<file path="config.mk">
export PLATFORM = ihp-sg13g2
export DESIGN_NAME = mod_dds_sum
export DESIGN_NICKNAME = d
export VERILOG_FILES = /design/src/rtl/mod_dds_sum.sv
export SDC_FILE = /design/constraint.sdc
export NUM_CORES = 1
export LEC_CHECK = 0
export ABC_AREA = 0
export BUFFER_PORTS_ARGS = -buffer_cell sg13g2_buf_2
export CAP_MARGIN = 0
export CORE_UTILIZATION = 54
export CTS_BUF_LIST = sg13g2_buf_4 sg13g2_buf_8 sg13g2_buf_16
export CTS_CLUSTER_DIAMETER = 40
export DETAILED_ROUTE_END_ITERATION = 12
export HOLD_SLACK_MARGIN = 0.02
export PLACE_DENSITY_LB_ADDON = 0.25
export SYNTH_ARGS = -nofsm -noshare
export SYNTH_HDL_FRONTEND = slang
export SYNTH_SLANG_ARGS = --single-unit
</file>
<file path="constraint.sdc">
create_clock -name m_axis_aclk -period 2.2 [get_ports m_axis_aclk]
set_input_delay 0 -clock m_axis_aclk [delete_from_list [all_inputs] [get_ports m_axis_aclk]]
set_output_delay 0 -clock m_axis_aclk [all_outputs]
set_load 0.1 [all_outputs]
</file>
<file path="src/rtl/mod_dds_sum.sv">
// -----------------------------------------------------------------------------
// mod_dds_sum
//
// Sums NCH two's-complement DDS channel samples through a registered binary
// adder tree, then rounds, shifts, and saturates or wraps the result to a B-bit
// output sample. A sticky overflow flag and a saturating overflow counter
// report output samples that did not fit in B bits.
//
// Pipeline (latency LOG2N + 2 cycles, the same for data and valid):
//   stage 0          : per-channel enable gating and sign extension to BA bits
//   stages 1..LOG2N  : pairwise adder tree, reducing NCH terms to one sum
//   output register  : round, shift, overflow detection, saturate or wrap
//
// Ports
//   m_axis_aclk     in   1      clock; all logic on the rising edge
//   m_axis_aresetn  in   1      synchronous active-low reset
//   din             in   NCH*B  packed samples, channel k at [k*B +: B]
//   din_valid       in   1      qualifies din; there is no backpressure
//   EN_REG          in   NCH    per-channel enable (0 drops that channel)
//   QSEL_REG        in   4      right-shift amount, clamped to LOG2N
//   RND_REG         in   1      1 = round half up before the shift, 0 = truncate
//   SAT_REG         in   1      1 = saturate to B bits, 0 = wrap
//   CLR_REG         in   1      one-cycle pulse clearing the overflow status
//   m_axis_tvalid   out  1      output sample valid
//   m_axis_tdata    out  B      quantized sum; holds its value between valids
//   ovf_flag        out  1      sticky overflow indicator
//   ovf_cnt         out  16     overflowing valid outputs, saturates at 0xFFFF
// -----------------------------------------------------------------------------
module mod_dds_sum #(
   parameter int NCH = 16,
   parameter int B   = 16
) (
   input  logic               m_axis_aclk,
   input  logic               m_axis_aresetn,
   input  logic [NCH*B-1:0]   din,
   input  logic               din_valid,
   input  logic [NCH-1:0]     EN_REG,
   input  logic [3:0]         QSEL_REG,
   input  logic               RND_REG,
   input  logic               SAT_REG,
   input  logic               CLR_REG,
   output logic               m_axis_tvalid,
   output logic [B-1:0]       m_axis_tdata,
   output logic               ovf_flag,
   output logic [15:0]        ovf_cnt
);

   localparam int LOG2N = $clog2(NCH);
   localparam int BA    = B + LOG2N;
   // Tree nodes stored level by level: leaves at 0..NCH-1, root at NODES-1.
   localparam int NODES = 2 * NCH - 1;
   localparam logic [3:0] SMAX = 4'(LOG2N);

   // Largest and smallest B-bit values, sign-extended to the rounding width.
   localparam logic signed [BA:0] MAXV = {{(LOG2N + 2){1'b0}}, {(B - 1){1'b1}}};
   localparam logic signed [BA:0] MINV = {{(LOG2N + 2){1'b1}}, {(B - 1){1'b0}}};

   logic signed [BA-1:0] tree_p [NODES];
   logic [LOG2N:0]       vld_p;

   logic [3:0]           s_eff;
   logic signed [BA:0]   sum_rnd;
   logic signed [BA:0]   sum_q;
   logic                 sample_ovf;
   logic [B-1:0]         q_out;

   // Adds half an output LSB when rounding is on and the shift is non-zero.
   // One extra bit of headroom keeps the addition from wrapping.
   function automatic logic signed [BA:0] round_add(
      input logic signed [BA-1:0] x,
      input logic [3:0]           s,
      input logic                 rnd
   );
      logic signed [BA:0] half;
      half = '0;
      if (rnd && (s != 4'd0))
         half = $signed((BA + 1)'(1) << (s - 4'd1));
      return $signed({x[BA-1], x}) + half;
   endfunction

   function automatic logic is_ovf(input logic signed [BA:0] q);
      return (q > MAXV) || (q < MINV);
   endfunction

   // Clamp to the nearer B-bit bound when saturating; otherwise keep low bits.
   function automatic logic [B-1:0] quantize(
      input logic signed [BA:0] q,
      input logic               sat
   );
      logic [B-1:0] res;
      res = q[B-1:0];
      if (sat) begin
         if (q > MAXV)
            res = MAXV[B-1:0];
         else if (q < MINV)
            res = MINV[B-1:0];
      end
      return res;
   endfunction

   // ---- stage 0: enable gating and sign extension ----
   for (genvar k = 0; k < NCH; k++) begin : g_ch
      always_ff @(posedge m_axis_aclk) begin
         if (!m_axis_aresetn)
            tree_p[k] <= '0;
         else if (EN_REG[k])
            tree_p[k] <= {{LOG2N{din[k*B + B - 1]}}, din[k*B +: B]};
         else
            tree_p[k] <= '0;
      end
   end

   // The valid bit shifts through stage 0 and every adder level every cycle,
   // whether or not the sample it describes is valid.
   always_ff @(posedge m_axis_aclk) begin
      if (!m_axis_aresetn)
         vld_p <= '0;
      else
         vld_p <= {vld_p[LOG2N-1:0], din_valid};
   end

   // ---- stages 1..LOG2N: pairwise adder tree ----
   // Each level grows by one bit of headroom in aggregate, so a BA-bit
   // accumulator holds the full sum of NCH B-bit terms without overflow.
   for (genvar lv = 1; lv <= LOG2N; lv++) begin : g_lvl
      localparam int OFF_IN  = 2 * NCH - 2 * (NCH >> (lv - 1));
      localparam int OFF_OUT = 2 * NCH - 2 * (NCH >> lv);
      for (genvar i = 0; i < (NCH >> lv); i++) begin : g_add
         always_ff @(posedge m_axis_aclk) begin
            if (!m_axis_aresetn)
               tree_p[OFF_OUT + i] <= '0;
            else
               tree_p[OFF_OUT + i] <= tree_p[OFF_IN + 2*i] + tree_p[OFF_IN + 2*i + 1];
         end
      end
   end

   // ---- output stage: round, shift, overflow detect, quantize ----
   // QSEL/RND/SAT act on whichever sample sits at the tree root this cycle.
   always_comb begin
      s_eff      = (QSEL_REG > SMAX) ? SMAX : QSEL_REG;
      sum_rnd    = round_add(tree_p[NODES-1], s_eff, RND_REG);
      sum_q      = sum_rnd >>> s_eff;
      sample_ovf = vld_p[LOG2N] && is_ovf(sum_q);
      q_out      = quantize(sum_q, SAT_REG);
   end

   always_ff @(posedge m_axis_aclk) begin
      if (!m_axis_aresetn) begin
         m_axis_tvalid <= 1'b0;
         m_axis_tdata  <= '0;
      end else begin
         m_axis_tvalid <= vld_p[LOG2N];
         if (vld_p[LOG2N])
            m_axis_tdata <= q_out;
      end
   end

   // A clear coinciding with an overflow leaves that overflow recorded,
   // so no event is lost across the clear.
   always_ff @(posedge m_axis_aclk) begin
      if (!m_axis_aresetn) begin
         ovf_flag <= 1'b0;
         ovf_cnt  <= '0;
      end else if (CLR_REG) begin
         ovf_flag <= sample_ovf;
         ovf_cnt  <= sample_ovf ? 16'd1 : 16'd0;
      end else if (sample_ovf) begin
         ovf_flag <= 1'b1;
         if (ovf_cnt != 16'hFFFF)
            ovf_cnt <= ovf_cnt + 16'd1;
      end
   end

endmodule
</file>
==> out/summary.txt <==
number of rows created at floorplan - 85
depth of the CTS H-tree - 4
post-route ant nets - 0
post-detailed-routing wire length - 115000 um
remaining design rule violation count - 0
Vias per Instance - 5.40
effective utilization at floorplan - 54.6%
Avg Inst Size Synth - 16.0 um^2
setup clock skew after layout - 0.0124 ns
Metal2 wire length - 66600 um
setup slack after placement - -0.0517 ns
number of buffers between clock root and the deepest sink - 3
die footprint - 129000 um^2
synth-to-layout area growth - 36.0%
first-pass GRT wire length - 175000 um
crit share post-route - 104%
Max Cap Violations - 0
required time worst endpoint - 2.40 ns
RSZ-0062 raised after global routing - true
final hold violation count - 0
pins over their fanout limit - 1
worst setup path category - reg2reg
starting DRC count in detailed routing - 1538
number of fill cells - 4250
run status - finished with violations
height of the chip - 359 um
Metal3 Routed Length - 43300 um
nature of the critical path startpoint - flip-flop
Peak VDD IR - 10300 uV
mapped cell area - 56800 um^2
Worst setup EP type - flip-flop
Routed Metal4 length - 5290 um
port bufs - 315
leak pwr - 2340 nW
number of global-route vias before repair - 26200
Nets - 5130
number of standard cells after synthesis - 3552
maximum number of pins on one net before global-route repair - 17
number of top-level pins - 316
antenna diode count - 0
fraction of final layout cells sized beyond drive strength 1 - 12.7%
Cell variety after synth - 32
number of antenna violations at the first check in global routing - 0
Setup-failing EPs final - 14
least setup slack across all paths after layout - -0.0948 ns
transition time at the pin with the least slew margin - 0.409 ns
die width - 359 um
classification of the worst-slack hold path - in2reg
area of all placed cells without fillers - 77300 um^2
final number of max-transition violations - 0
count of yosys warnings during synthesis - 2
Post-DP Area - 62600 um^2
weighted congestion at the end of routability-driven global placement - 0.534
core box area - 104000 um^2
count of placed standard cells including taps - 4271
Final HPWL DP - 75600 um
number of CTS-inserted buffers - 120
final non-filler cell total - 4928
global route total overflow - 0
achievable frequency - 436 MHz
cell area power density - 404 nW/um^2
clock tree root buffer cell - sg13g2_buf_16
time the worst path needs with I/O delays and setup - 2.29 ns
via count of the routed design - 26600
Worst Path Arrival - 2.50 ns
flip-flop and latch count after synthesis - 571
Well Taps - 0
post-route setup TNS - -0.685 ns
CTS tree - built
number of detailed-routing iterations run before antenna repair - 5
GRT Total Usage - 11.3%
violations in the final reports - max-fanout violations, negative setup slack
most frequently used flop master after synthesis - sg13g2_dfrbpq_1
largest driver fanout on the critical path - 7
register area share after synthesis - 49.2%
mean routed wirelength per cell - 23.4 um
relative slew slack - 83.7%
total number of clock tree sinks - 571
post-CTS clock slew at the launch and capture registers of the worst setup and hold paths - 0.02 ns
utilization after layout - 74.2%
clock network latency to the later pin of the worst-skew pair - 0.35 ns
## logic make-up after synthesis
| logic type | after synthesis | share of synthesized area [%] |
|---|---|---|
| mux | 28 | 0.894 |
| xor+xnor | 469 | 12.0 |
| simple gates | 1525 | 23.0 |
| compound gates | 540 | 9.57 |
| buf+inv | 418 | 5.32 |
| other cells | 1 | 0.0128 |
| flops | 571 | 49.2 |
## cell usage after synthesis (all sizes together), types with 36 or more instances
master | instances | area, um^2
buf | 336 | 2570
nor3 | 56 | 523
nand2b | 36 | 327
a21o | 46 | 584
xnor2 | 350 | 5080
dfrbpq | 571 | 28000
nor2 | 495 | 3590
a221oi | 56 | 813
o21ai | 226 | 2050
and2 | 391 | 3550
a22oi | 38 | 412
a21oi | 174 | 1580
or3 | 48 | 610
inv | 82 | 446
nand3 | 69 | 626
or2 | 85 | 771
nand2 | 224 | 1630
xor2 | 119 | 1730
## sequential cells by signal, indices dropped and copies added, names as in the netlist
register and count:
ovf_flag 1, m_axis_tvalid 1, ovf_cnt 16, vld_p 5, m_axis_tdata 16, tree_p 532
## worst paths after layout
check                                    start              to  slack, ns  cells after the start
worst max-delay path            tree_p[1][280]      ovf_cnt[0]      -0.09                     15
worst min-delay path                 EN_REG[8]  tree_p[0][163]       0.08                      4
worst max register to register  tree_p[1][280]      ovf_cnt[0]      -0.09                     15
worst min register to register        vld_p[3]        vld_p[4]       0.26                      1
## what timing repair did
action,CTS,global route
setup buffers,4,59
setup endpoints to repair,17,90
hold buffers,393,0
hold endpoints to repair,268,0
gates resized for setup,1,106
pin swaps,4,97
## metrics by stage
stage | total power, W | hold slack [ns]
final | 0.0312 | 0.0830
after global routing | 0.0320 | 0.0376
after CTS | 0.0311 | 0.0209
after detailed placement | 0.0169 | 0.150
after global placement | 0.0168 | 0.150
after floorplan | 0.0164 | 0.0865
## layout by cell type, fill, tap and decap left out, drive strengths merged
cell type,netlist,layout
buf,336,707
tiehi,1,571
dfrbpq,571,571
nor2,495,495
dlygate4sd3,0,393
and2,391,391
xnor2,350,350
o21ai,226,226
nand2,224,224
a21oi,174,174
inv,82,124
xor2,119,119
or2,85,85
nand3,69,69
a221oi,56,56
nor3,56,56
or3,48,48
a21o,46,46
a22oi,38,38
nand2b,36,36
nor4,31,31
nand4,29,29
mux2,28,28
nor2b,20,20
and3,14,14
or4,11,11
nand3b,10,10
and4,6,6
## final cells by class
class | instances | area (um^2) | area share [%]
flip-flops and latches | 571 | 28000 | 36.2
multi-input cells | 2562 | 26300 | 34.1
repair buffers | 940 | 11200 | 14.5
clock buffers | 160 | 6840 | 8.86
tie cells | 571 | 4140 | 5.36
inverters | 82 | 446 | 0.578
clock inverters | 42 | 310 | 0.402
## worst max-delay path, stage by stage (launching register included)
cell and delay [ns]:
sg13g2_dfrbpq_1 0.17, sg13g2_nand3_1 0.10, sg13g2_a21o_1 0.14, sg13g2_a21o_2 0.17
sg13g2_nor4_2 0.13, sg13g2_buf_2 0.14, sg13g2_nand4_1 0.15, sg13g2_and2_2 0.16
sg13g2_a221oi_1 0.20, sg13g2_o21ai_1 0.11, sg13g2_or4_1 0.24, sg13g2_nand4_1 0.08
sg13g2_buf_8 0.11, sg13g2_buf_8 0.08, sg13g2_inv_1 0.03, sg13g2_a221oi_1 0.13
## power by group
group          switching (W)  internal [W]  total [W]
Clock                0.00394        0.0100     0.0139
Sequential          0.000359        0.0147     0.0151
Combinational        0.00105       0.00118    0.00223
## metal layers
metal	track usage (%)	share of wire (%)	vias up
Metal5	0	0.055	-
Metal4	0.604	4.6	10
Metal3	15.8	38	717
Metal2	30.5	58	11800
Metal1	-	-	14100
Note: power is estimated with default switching activity, not from simulation.
